===== src/rtl/bram_int.sv =====
// Capture front end for one 32-bit BRAM port: stores valid samples into a wrapping ring
// and polls a processor-owned control word, rewinding the ring when that word is cleared.
module bram_int #(
  parameter logic [31:0] CTRL_ADDR = 32'h0000_0000,
  parameter logic [31:0] DATA_BASE = 32'h0000_0004,
  parameter int unsigned DEPTH     = 1023
) (
  input  logic        clk,
  input  logic        rst_n,
  input  logic        valid,
  input  logic [31:0] datos,
  input  logic [31:0] dout,
  output logic        enable,
  output logic        we,
  output logic [31:0] din,
  output logic [31:0] addr
);

  // state | meaning
  // IDLE  | one cycle after reset, outputs held at reset values, inputs ignored
  // POLL  | last cycle presented a control-word read
  // WRITE | last cycle presented a sample write
  typedef enum logic [1:0] {IDLE, POLL, WRITE} state_t;

  localparam logic [31:0] LAST_ADDR = DATA_BASE + ((32'(DEPTH) - 32'd1) << 2);

  state_t      state;
  logic [31:0] wr_ptr;
  logic        rd_pend;
  logic        flag_prev;

  logic        flag;
  logic        rewind;
  logic [31:0] wr_base;
  logic [31:0] wr_next;

  // A cleared control word is only acted on when it was seen nonzero at the previous poll.
  always_comb begin
    flag    = |dout;
    rewind  = rd_pend & flag_prev & ~flag;
    wr_base = rewind ? DATA_BASE : wr_ptr;
    wr_next = (wr_base == LAST_ADDR) ? DATA_BASE : wr_base + 32'd4;
  end

  always_ff @(posedge clk or negedge rst_n) begin
    if (!rst_n) begin
      state     <= IDLE;
      enable    <= 1'b0;
      we        <= 1'b0;
      din       <= '0;
      addr      <= CTRL_ADDR;
      wr_ptr    <= DATA_BASE;
      rd_pend   <= 1'b0;
      flag_prev <= 1'b0;
    end else begin
      case (state)
        IDLE: begin
          state <= POLL;
        end
        POLL, WRITE: begin
          if (rd_pend) flag_prev <= flag;
          enable <= 1'b1;
          if (valid) begin
            state   <= WRITE;
            we      <= 1'b1;
            addr    <= wr_base;
            din     <= datos;
            wr_ptr  <= wr_next;
            rd_pend <= 1'b0;
          end else begin
            state   <= POLL;
            we      <= 1'b0;
            addr    <= CTRL_ADDR;
            rd_pend <= 1'b1;
            if (rewind) wr_ptr <= DATA_BASE;
          end
        end
        default: begin
          state <= IDLE;
        end
      endcase
    end
  end

endmodule


===== config.mk =====
export PLATFORM = asap7
export DESIGN_NAME = bram_int
export DESIGN_NICKNAME = d
export VERILOG_FILES = /design/src/rtl/bram_int.sv
export SDC_FILE = /design/constraint.sdc
export NUM_CORES = 1
export LEC_CHECK = 0
export ABC_CLOCK_PERIOD_IN_PS = 300
export BUFFER_PORTS_ARGS = -buffer_cell BUFx3_ASAP7_75t_R
export CORE_MARGIN = 1
export CORE_UTILIZATION = 40
export CORNER = BC
export CTS_BUF_LIST = BUFx16f_ASAP7_75t_R
export CTS_CLUSTER_SIZE = 40
export DETAILED_ROUTE_END_ITERATION = 7
export GPL_TIMING_DRIVEN = 0
export PLACE_DENSITY = 0.59
export SYNTH_ARGS = -nofsm -noshare
export SYNTH_HDL_FRONTEND = slang
export SYNTH_SLANG_ARGS = --single-unit

===== constraint.sdc =====
# times in ps, capacitances in fF
create_clock -name clk -period 300 [get_ports clk]
set_clock_uncertainty 10 [all_clocks]
set_input_delay 60 -clock clk [delete_from_list [all_inputs] [get_ports clk]]
set_output_delay 60 -clock clk [all_outputs]
set_load 5 [all_outputs]

[Word level (Yosys, flattened, before mapping)]
Index checks and enable logic that the tools add are counted.
Word-level totals
  output and inout bits: 66
  word-level logic and storage cells: 28
  register bits: 102
  input port bits: 67
Operators by class
  reduce and logical (&&, ||, !) cells: 5
  muxes and demuxes: 8
  bitwise logic cells: 3
  eq/ne operators: 3
  add/sub/neg operators: 1
Operators by type and width (count)
  2-to-1 mux 32 bit: 4
  adder 32 x 3 -> 32 bit, second input constant: 1
  equality test 32 x 12 -> 1 bit, second input constant: 1
  OR reduction 32 bit: 1
  case mux 2 bit (2 select lines): 1
  AND reduction 2 bit: 2
  bitwise AND 1 bit: 2
  equality test 2 x 1 -> 1 bit, second input constant: 1
  equality test 2 bit, second input constant: 1
  zero test 2 bit: 1
  2-to-1 mux 1 bit: 2
  2-to-1 mux 2 bit: 1
  OR reduction 2 bit: 1
  NOT 1 bit: 1

[Depth between registers and ports, before layout]
Gate-level depths: netlist of the first run.
  word-level depth: 7
  mapped depth: 8
  depth with buffers taken out: 6

[Least setup slack after synthesis of the first run]
Ideal clock, no wire load.
  path type: input to register
  from: input dout[13]
  to: register wr_ptr[30]
  path slack: 54.9 ps
  stages: 7
  library setup time: 14.7 ps
  required time: 275.3 ps
  data arrival time: 220.4 ps
  buffers on the path: 2
  cells stage by stage: OR4x1 NOR2x1 AND5x2 BUFx3 BUFx4 AO21x1 XOR2x2
On the way
  word-level cells in the longest chain between the ends: 7
  elaborated cells on any way between the ends: 8
  classes of those cells: add/sub (1); eq/ne (1); mux (3); bitwise (2); reduce/logical (1)
Ends and longest elaborated chain
  start, declared: line 12  | input logic [31:0] dout,
  OR reduction 32 bit *: line 39  | flag = |dout;
  NOT 1 bit *: line 40  | rewind = rd_pend & flag_prev & ~flag;
  bitwise AND 1 bit *: line 40
  2-to-1 mux 32 bit *
  adder 32 x 3 -> 32 bit or equality test 32 x 12 -> 1 bit (tied branches): line 42  | wr_next = (wr_base == LAST_ADDR) ? DATA_BASE : wr_base + 32'd4;
  2-to-1 mux 32 bit: line 42
  2-to-1 mux 32 bit *: line 63  | if (valid) begin
  end signal, assigned: line 68  | wr_ptr <= wr_next;
  end, declared: line 28  | logic [31:0] wr_ptr;
Every way passes the cells marked *; elsewhere a longest branch is shown, timed or not.
A chain may end at the register's enable or synchronous reset.

[Final worst setup path of the first run]
  from: register wr_ptr[4]
  to: register wr_ptr[18]
On the way
  word-level cells in the longest chain between the ends: 4
  elaborated cells on any way between the ends: 5
  classes of those cells: add/sub (1); eq/ne (1); mux (3)
Ends and longest elaborated chain (line)
  2-to-1 mux 32 bit *
  adder 32 x 3 -> 32 bit or equality test 32 x 12 -> 1 bit (tied branches): 42
  2-to-1 mux 32 bit *: 42
  2-to-1 mux 32 bit *: 63
Marks and branches as above.

==> out/results.tsv, run 1 <==
metric	value	unit
Yosys cell types	29	
top post-synthesis cells by area	DFFASRHQNx1, AO21x1, OAI22x1	
WL/cell	2.006	um
GPL Wtd Cong	0.5460	
unrepaired setup endpoints after global routing	no	
Post-synth top flop	DFFASRHQNx1	
largest net degree at the start of global routing	60	
WHS	19.52	ps
post-route design area	95.57	sq um
CTS tree	done	
worst min path class	in2async	
die footprint	241.2	sq um
max-slew violations	0	
Final Hold Fails	0	
CP Launch Type	flop	
DP HPWL	1229	um
Static Leakage	48.51	nW
Initial Util	0.4101	
Post-Syn Area per Cell	0.1536	sq um
Synth area leader	DFFASRHQNx1	
Yosys reg bits	102	
Final Setup Violations	0	
TNS Setup	0	ps
final wirelength	1651	um
CTS resizes	0	
CP arrival	267	ps
Rel. slew slack	0.5973	
crit path time final	254.2	ps
Clock Tree Root	BUFx16f	
most frequent cells after synthesis	DFFASRHQNx1, INVx1, AO21x1, AND3x1, OAI22x1	
total chip power	0.003048	W
die width	15.53	um
top-area cell type share of the netlist area	0.5279	
Ys Warns	1	
Final ANT Viol Nets	0	
GR Util All Layers	0.08327	
Longest Clk Path Bufs	2	
number of setup buffers added after CTS	0	
DIE HEIGHT	15.53	um
H-tree levels	3	
status	finished clean	
CP Data Required Time	313	ps
fin crit share	0.8472	
top-count cell post-synth	DFFASRHQNx1	
placed insts	808	
Syn Std Cell Area	73.25	sq um
CTS Buf Count	9	
crit path max fanout	10	
share of layout cells above drive strength 1	0.3145	
Mapped Cells	477	
# nets final	788	
first-pass detailed-route iteration total	2	
worst vdd ir	7.233	mV
worst skew pair latency	39	ps
clk sink count	102	
sequential area share after synthesis	0.5279	
first-pass GRT wire length	2623	um
num rows	49	
Worst Tran Pin Value	128.9	ps
Crit Path Class	reg2reg	
routed vias/inst	6.651	
Worst-path clk slew	9	ps
Port Buffers	131	
Worst Setup End Kind	flop	
Core ar.	178.6	sq um
Synth-to-Final Area Change	30.47	%
share of synthesized registers carrying an async set or reset	1.000	
grt ovf	0	
IO Pins	133	
cell area after placement	92.31	sq um
Max Freq	3934	MHz
ant diodes	0	
P per Cell Area	31890	mW/mm^2
fillers	928	
Residual DRC	0	
Max-Cap Viols	0	
CTS Hold Bufs	0	
drt initial violations	106	
Layout Cells excl Fill	823	
detailed-route via count	5474	
number of global-route vias before repair	5217	
-- worst paths after layout --
| path | start | endpoint | slack, ps | cells past startpoint |
|---|---|---|---|---|
| setup / recovery | wr_ptr[4]$_DFFE_PN0P_ | wr_ptr[18]$_DFFE_PN0P_ | 46 | 6 |
| setup reg to reg | wr_ptr[4]$_DFFE_PN0P_ | wr_ptr[18]$_DFFE_PN0P_ | 46 | 6 |
| hold reg to reg | enable$_DFFE_PN0P_ | enable$_DFFE_PN0P_ | 28 | 1 |
| max in group asynchronous | rst_n | wr_ptr[2]$_DFFE_PN1P_ | 176 | 2 |
| min in group clk | enable$_DFFE_PN0P_ | enable$_DFFE_PN0P_ | 28 | 1 |
| hold / removal | rst_n | enable$_DFFE_PN0P_ | 20 | 1 |
-- power by group --
| group | internal [W] | total (W) | switching, W |
|---|---|---|---|
| Sequential | 0.000820 | 0.000990 | 0.000171 |
| Combinational | 0.000670 | 0.00158 | 0.000907 |
| Clock | 0.000280 | 0.000480 | 0.000201 |
| Total | 0.00177 | 0.00305 | 0.00128 |
-- metal layers --
layer	wire [um]	vias to the layer above	track usage
M6	0	0	0
M2	637	3073	0.1865
M7	0	-	0
M4	149	72	0.03298
M5	65	0	0.02822
M1	-	2016	-
M3	798	313	0.1621
-- through the flow --
stage | worst slack (ps) | utilization
2_1_floorplan | 54.95 | -
3_3_place_gp | 29.11 | 0.5150
3_5_place_dp | 27.76 | 0.5168
4_1_cts | 45.89 | 0.5351
5_1_grt | 42.04 | 0.5351
6_report | 45.83 | 0.5351
-- flip-flops by register name (all words and copies together) (netlist names) --
register,count
addr,32
din,32
we,1
wr_ptr,32
state,2
rd_pend,1
flag_prev,1
enable,1
-- worst max-delay path: stages, from the launching register on --
cell and delay, ps:
DFFASRHQNx1 57, OR5x1 39, BUFx6f 17, OR3x1 29, OR3x1 26, OR3x4 34, XOR2x2 25
-- placed cells by master (no fill, tap or decap), types with 7 or more instances in the layout --
cell type    netlist  final
OAI22x1           32     32
NOR2x1            15     15
AND3x1            33     33
OR5x1             13     13
INVx1             74     75
AO21x1            58     58
BUFx2             28     28
TIEHIx1            1    102
XOR2x2            20     20
OR3x1             21     21
NAND2x1            7      7
OR4x1             23     23
BUFx16f            0     10
OR2x2              8      8
BUFx3              2    133
DFFASRHQNx1      102    102
-- area by class of cell --
type,instances,area (sq um),share of cell area
Sequential cell,102,38.67,0.4046
Tie cell,102,4.461,0.04668
Clock inverter,6,0.3791,0.003966
Clock buffer,9,2.887,0.03021
Tap cell,98,2.858,0.02990
Buffer,32,2.464,0.02578
Timing Repair Buffer,132,11.78,0.1233
Multi-Input combinational cell,268,28.84,0.3018
Inverter,74,3.237,0.03387
-- cell families after synthesis --
kind of cell             synth area share
AND/OR/NAND/NOR                    0.1807
adder cells (fa/ha/maj)          0.001791
XOR/XNOR                          0.05474
flip-flops                         0.5279
AO/OA/AOI/OAI                      0.1564
other                           0.0005971
buffers and inverters             0.07783
(Power assumes the default switching activity.)
==> inputs of run 2 (changes only) <==
Settings changed: ABC_AREA from default to 1, ABC_CLOCK_PERIOD_IN_PS 300 to 210, PLACE_DENSITY 0.59 to 0.61.
Clock period 300 ps to 210 ps, I/O delays scaled along.
==> out/results.tsv, run 2 <==
metric	value	unit
top-count cell post-synth	INVx1	
grt M3 use	0.1775	
GR Util All Layers	0.08778	
CTS Hold Bufs	0	
max-slew violations	0	
first-pass GRT wire length	3005	um
failing checks	setup timing	
GPL Wtd Cong	0.5649	
sequential area share after synthesis	0.4670	
drt initial violations	101	
worst skew pair latency	41	ps
Rel. slew slack	0.5230	
P per Cell Area	31540	mW/mm^2
unrepaired setup endpoints after global routing	yes	
CP Data Required Time	223	ps
clk sink count	102	
Sequential Power Share	0.301	
Initial Util	0.4121	
P_int	0.002169	W
IO Pins	133	
most common cell after layout, fill and taps aside	BUFx3	
WL/cell	1.923	um
crit path max fanout	8	
share of layout cells above drive strength 1	0.3567	
R2R Setup Slk	-25	ps
Worst Setup End Kind	flop	
die footprint	268.5	sq um
top post-synthesis cells by area	DFFASRHQNx1, NOR2x1, NAND2x1	
ant diodes	0	
Worst-path clk slew	10	ps
Port Buffers	132	
Post-Syn Area per Cell	0.1369	sq um
Core ar.	200.9	sq um
worst r2r src	rd_pend$_DFFE_PN0P_	
reg2reg path depth	10	
CTS tree	done	
DIE HEIGHT	16.39	um
Switch Pwr	0.001461	W
fillers	1050	
biggest registers after layout	addr: 32 flops, din: 32 flops, wr_ptr: 32 flops	
Syn Std Cell Area	82.80	sq um
switching portion of total power	0.4023	
Residual DRC	0	
CP Cell Sequence	BUFx4f, NOR2x2, NAND2x1, NOR2x1, NAND2x1, NOR2x2, BUFx6f, AOI21x1, NAND2x1, NOR2x2, AND4x2, NAND2x1, XOR2x2	
Most Crowded Layer GR	M2	
number of global-route vias before repair	5953	
Yosys cell types	32	
Bufs and invs on worst path	2	
adder-cell area share of the yosys netlist	0	
Yosys reg bits	102	
slowest CP cell	AND4x2	
status	finished with violations	
Synth area leader	DFFASRHQNx1	
CP Launch Type	primary input	
Static Leakage	65.51	nW
slowest stage delay, CP	33	ps
fin crit share	1.134	
CP arrival	251	ps
M4 Usage GRT	0.02200	
top-area cell type share of the netlist area	0.4670	
most frequent cells after synthesis	INVx1, DFFASRHQNx1, NOR2x1, NAND2x1, AO21x1	
first-pass detailed-route iteration total	4	
Gate power share	0.509	
routed vias/inst	6.254	
M2 global-route usage	0.2053	
detailed-route via count	6279	
Final Hold Fails	0	
Final ANT Viol Nets	0	
CP top delay family	simple AND/OR/NAND/NOR gates	
CTS Buf Count	9	
final core utilization	0.5729	
Longest Clk Path Bufs	2	
worst min path class	in2async	
crit path time final	238.1	ps
grt ovf	0	
Max Freq	4200	MHz
complex-gate fraction of the synthesized area	0.1370	
Crit Path Class	in2reg	
Final Setup Violations	30	
Clock Tree Root	BUFx16f	
die width	16.39	um
Max-Cap Viols	0	
largest family of logic cells by synthesized area	simple AND/OR/NAND/NOR gates	
largest net degree at the start of global routing	59	
Ys Warns	1	
Post-synth top flop	DFFASRHQNx1	
share of synthesized registers carrying an async set or reset	1.000	
# nets final	963	
Synth-to-Final Area Change	39.00	%
worst vdd ir	11.32	mV
pre-CTS setup slack	-78.72	ps
final wirelength	1931	um
H-tree levels	3	
num rows	52	
crit-path most repeated cell	NAND2x1	
DP HPWL	1449	um
final worst slack	-28.09	ps
simple-gate share of the synthesized area	0.2590	
Clk pwr share	0.189	
critical register-to-register path endpoint	wr_ptr[12]$_DFFE_PN0P_	
Worst Tran Pin Value	152.6	ps
XOR/XNOR Fraction of Synth Area	0.04297	
most frequent cells in the layout	BUFx3, INVx1, DFFASRHQNx1, TIEHIx1, NAND2x1	
Mapped Cells	605	
## run 2: cell types whose count changed in the layout (fill, tap and decap cells not counted), sizes merged, moves of 16 or more
cell,change
NAND3,+16
OR3,-26
NAND2,+58
OR4,-22
BUF,+43
AO21,-16
NOR2,+65
OAI22,-30
INV,+49
AO32,+31
## run 2: logic make-up after synthesis
family	Yosys count
xor gates and xnor gates	22
buffers and inverters	151
DFF	102
AOI/OAI and AO/OA	108
other	1
and+or+nand+nor	221
## run 2: power groups by stage
stage | registers, W | clock network [W] | logic, W
after floorplan | 0.00110 | 0 | 0.00123
after global placement | 0.00111 | 0 | 0.00171
after detailed placement | 0.00111 | 0 | 0.00173
after CTS | 0.00109 | 0.000697 | 0.00179
after global routing | 0.00110 | 0.000719 | 0.00192
final | 0.00109 | 0.000688 | 0.00185
## run 2: per-stage QoR
step	power, W	hold slack (ps)	instances	TNS [ps]	cell area [sq um]
after floorplan	0.002323	6.208	706	-933.1	89.70
after global placement	0.002819	27.45	942	-2967	104.3
after detailed placement	0.002834	27.31	943	-2978	104.6
after CTS	0.003577	13.81	987	-495.7	111.7
after global routing	0.003745	12.23	1004	-722.1	115.1
final	0.003630	11.93	1004	-561.3	115.1
## run 2: cell type report
cell class,instances,area (sq um),share of cell area
Buffer,28,2.872,0.02496
Clock buffer,9,2.887,0.02508
Sequential cell,102,38.67,0.3360
Tie cell,102,4.461,0.03876
Inverter,123,5.540,0.04814
Tap cell,104,3.033,0.02635
Multi-Input combinational cell,351,39.60,0.3441
Timing Repair Buffer,179,17.64,0.1533
Clock inverter,6,0.3937,0.003420
## run 2: how the worst max path moves through the flow
stage,from,endpoint,cells after the start
floorplan,dout[0],wr_ptr[22]$_DFFE_PN0P_,12
global placement,dout[0],wr_ptr[16]$_DFFE_PN0P_,12
detailed placement,dout[18],wr_ptr[30]$_DFFE_PN0P_,13
CTS,dout[13],wr_ptr[22]$_DFFE_PN0P_,13
global route,dout[9],wr_ptr[20]$_DFFE_PN0P_,13
finish,dout[21],wr_ptr[20]$_DFFE_PN0P_,13
## run 2: what timing repair did
action,CTS,global route
pin swaps,53,37
setup endpoints to repair,57,71
gates cloned,1,1
setup buffers,28,16
gates resized for setup,28,45
## run 2: routing by layer
layer / up-vias / routed length (um)
M7: - / 0
M6: 0 / 0
M5: 0 / 81
M4: 78 / 166
M3: 358 / 936
M2: 3458 / 746
M1: 2385 / -
==> inputs of run 3 (changes only) <==
Settings changed: ABC_CLOCK_PERIOD_IN_PS 210 to 290, PLACE_DENSITY 0.61 to 0.59.
Clock period 210 ps to 290 ps, I/O delays scaled along.
==> out/results.tsv, run 3 (synthesis gave the netlist of run 2 again) <==
metric	value	unit
status	finished clean	
number of global-route vias before repair	5789	
pre-CTS setup slack	-16.79	ps
CTS Hold Bufs	0	
routed vias/inst	6.346	
first-pass GRT wire length	2918	um
worst skew pair latency	40	ps
Worst-path clk slew	11	ps
worst vdd ir	5.778	mV
Max Freq	3608	MHz
Residual DRC	0	
CTS tree	done	
critical register-to-register path endpoint	wr_ptr[27]$_DFFE_PN0P_	
detailed-route via count	6086	
GR Util All Layers	0.08523	
fin crit share	0.9556	
crit path time final	277.1	ps
CP top delay family	simple AND/OR/NAND/NOR gates	
Synth-to-Final Area Change	27.54	%
most common cell after layout, fill and taps aside	BUFx3	
DP HPWL	1461	um
Worst Setup End Kind	flop	
Max-Cap Viols	0	
number of setup buffers added after CTS	0	
clk sink count	102	
R2R Setup Slk	13	ps
DIE HEIGHT	16.39	um
reg2reg path depth	10	
GPL Wtd Cong	0.5744	
Layout Cells excl Fill	959	
final worst slack	12.86	ps
WL/cell	1.957	um
max-slew violations	0	
fillers	1078	
CP Data Required Time	303	ps
crit path max fanout	10	
IO Pins	133	
CP arrival	291	ps
Worst Tran Pin Value	169.2	ps
Final Setup Violations	0	
ant diodes	0	
Final Hold Fails	0	
final wirelength	1877	um
Final ANT Viol Nets	0	
total chip power	0.002541	W
P per Cell Area	24060	mW/mm^2
CTS Buf Count	9	
grt ovf	0	
slowest stage delay, CP	44	ps
Clock Tree Root	BUFx16f	
Initial Util	0.4121	
Bufs and invs on worst path	1	
Core ar.	200.9	sq um
worst r2r src	rd_pend$_DFFE_PN0P_	
CTS resizes	0	
die footprint	268.5	sq um
first-pass detailed-route iteration total	3	
M3 routed WL	906	um
drt initial violations	84	
worst min path class	in2async	
Crit Path Class	reg2reg	
Rel. slew slack	0.4711	
CP Cell Sequence	NOR2x1, BUFx3, AOI21x1, NAND2x1, NOR2x1, NAND3x1, NOR2x1, NAND2x1, OAI21x1, NAND2x1	
WL M4	163	um
biggest registers after layout	addr: 32 flops, din: 32 flops, wr_ptr: 32 flops	
unrepaired setup endpoints after global routing	no	
Longest Clk Path Bufs	2	
largest net degree at the start of global routing	55	
Port Buffers	132	
placed insts	943	
M2 WL	724	um
CP Launch Type	flop	
share of layout cells above drive strength 1	0.2643	
most frequent cells in the layout	BUFx3, INVx1, DFFASRHQNx1, TIEHIx1, NOR2x1	
Static Leakage	54.13	nW
slowest CP cell	DFFASRHQNx1	
# nets final	917	
num rows	52	
die width	16.39	um
H-tree levels	3	
-- run 3: cell types whose count changed in the layout (fill, tap and decap cells not counted), sizes merged --
cell | before | now
INV | 129 | 130
BUF | 216 | 170
-- run 3: layout make-up --
cell class,instances,area [sq um],share of cell area
tie,102,4.461,0.04225
buffer,28,2.318,0.02195
timing repair buffer,133,11.87,0.1124
sequential,102,38.67,0.3661
clock buffer,9,2.887,0.02734
inverter,123,5.424,0.05136
tap,104,3.033,0.02872
clock inverter,7,0.5978,0.005661
multi-input combinational,351,36.35,0.3442
-- run 3: worst max path at each step --
stage	start	end	cells past startpoint
floorplan	dout[30]	wr_ptr[22]$_DFFE_PN0P_	12
CTS	rd_pend$_DFFE_PN0P_	wr_ptr[27]$_DFFE_PN0P_	10
finish	rd_pend$_DFFE_PN0P_	wr_ptr[27]$_DFFE_PN0P_	10
detailed placement	dout[30]	wr_ptr[23]$_DFFE_PN0P_	12
global route	rd_pend$_DFFE_PN0P_	wr_ptr[27]$_DFFE_PN0P_	10
global placement	dout[30]	wr_ptr[23]$_DFFE_PN0P_	12
-- run 3: metrics by stage --
step | TNS (ps) | utilization | instance area [sq um] | hold slack (ps)
2_1_floorplan | 0 | - | 87.22 | 22.21
3_3_place_gp | -209.4 | 0.5067 | 101.8 | 27.30
3_5_place_dp | -227.9 | 0.5083 | 102.1 | 27.88
4_1_cts | 0 | 0.5256 | 105.6 | 27.00
5_1_grt | 0 | 0.5256 | 105.6 | 20.40
6_report | 0 | 0.5256 | 105.6 | 16.21
-- run 3: worst reg2reg max path, stage delays in order (launching register included) --
cell and delay (ps):
DFFASRHQNx1 44, NOR2x1 34, BUFx3 35, AOI21x1 21, NAND2x1 17, NOR2x1 20, NAND3x1 29, NOR2x1 21
NAND2x1 14, OAI21x1 9, NAND2x1 10
-- run 3: layer usage --
layer	track usage	vias to the layer above	part of all wire
M1	-	2300	-
M5	0.02819	0	0.044
M3	0.1734	332	0.48
M2	0.1933	3379	0.39
M7	0	-	0
M6	0	0	0
M4	0.02155	75	0.087
-- run 3: where the power goes --
| part | internal, W | total (W) | switching, W |
|---|---|---|---|
| clock | 0.000296 | 0.000518 | 0.000222 |
| sequential | 0.000725 | 0.000789 | 0.0000640 |
| combinational | 0.000482 | 0.00123 | 0.000752 |
| total | 0.00150 | 0.00254 | 0.00104 |
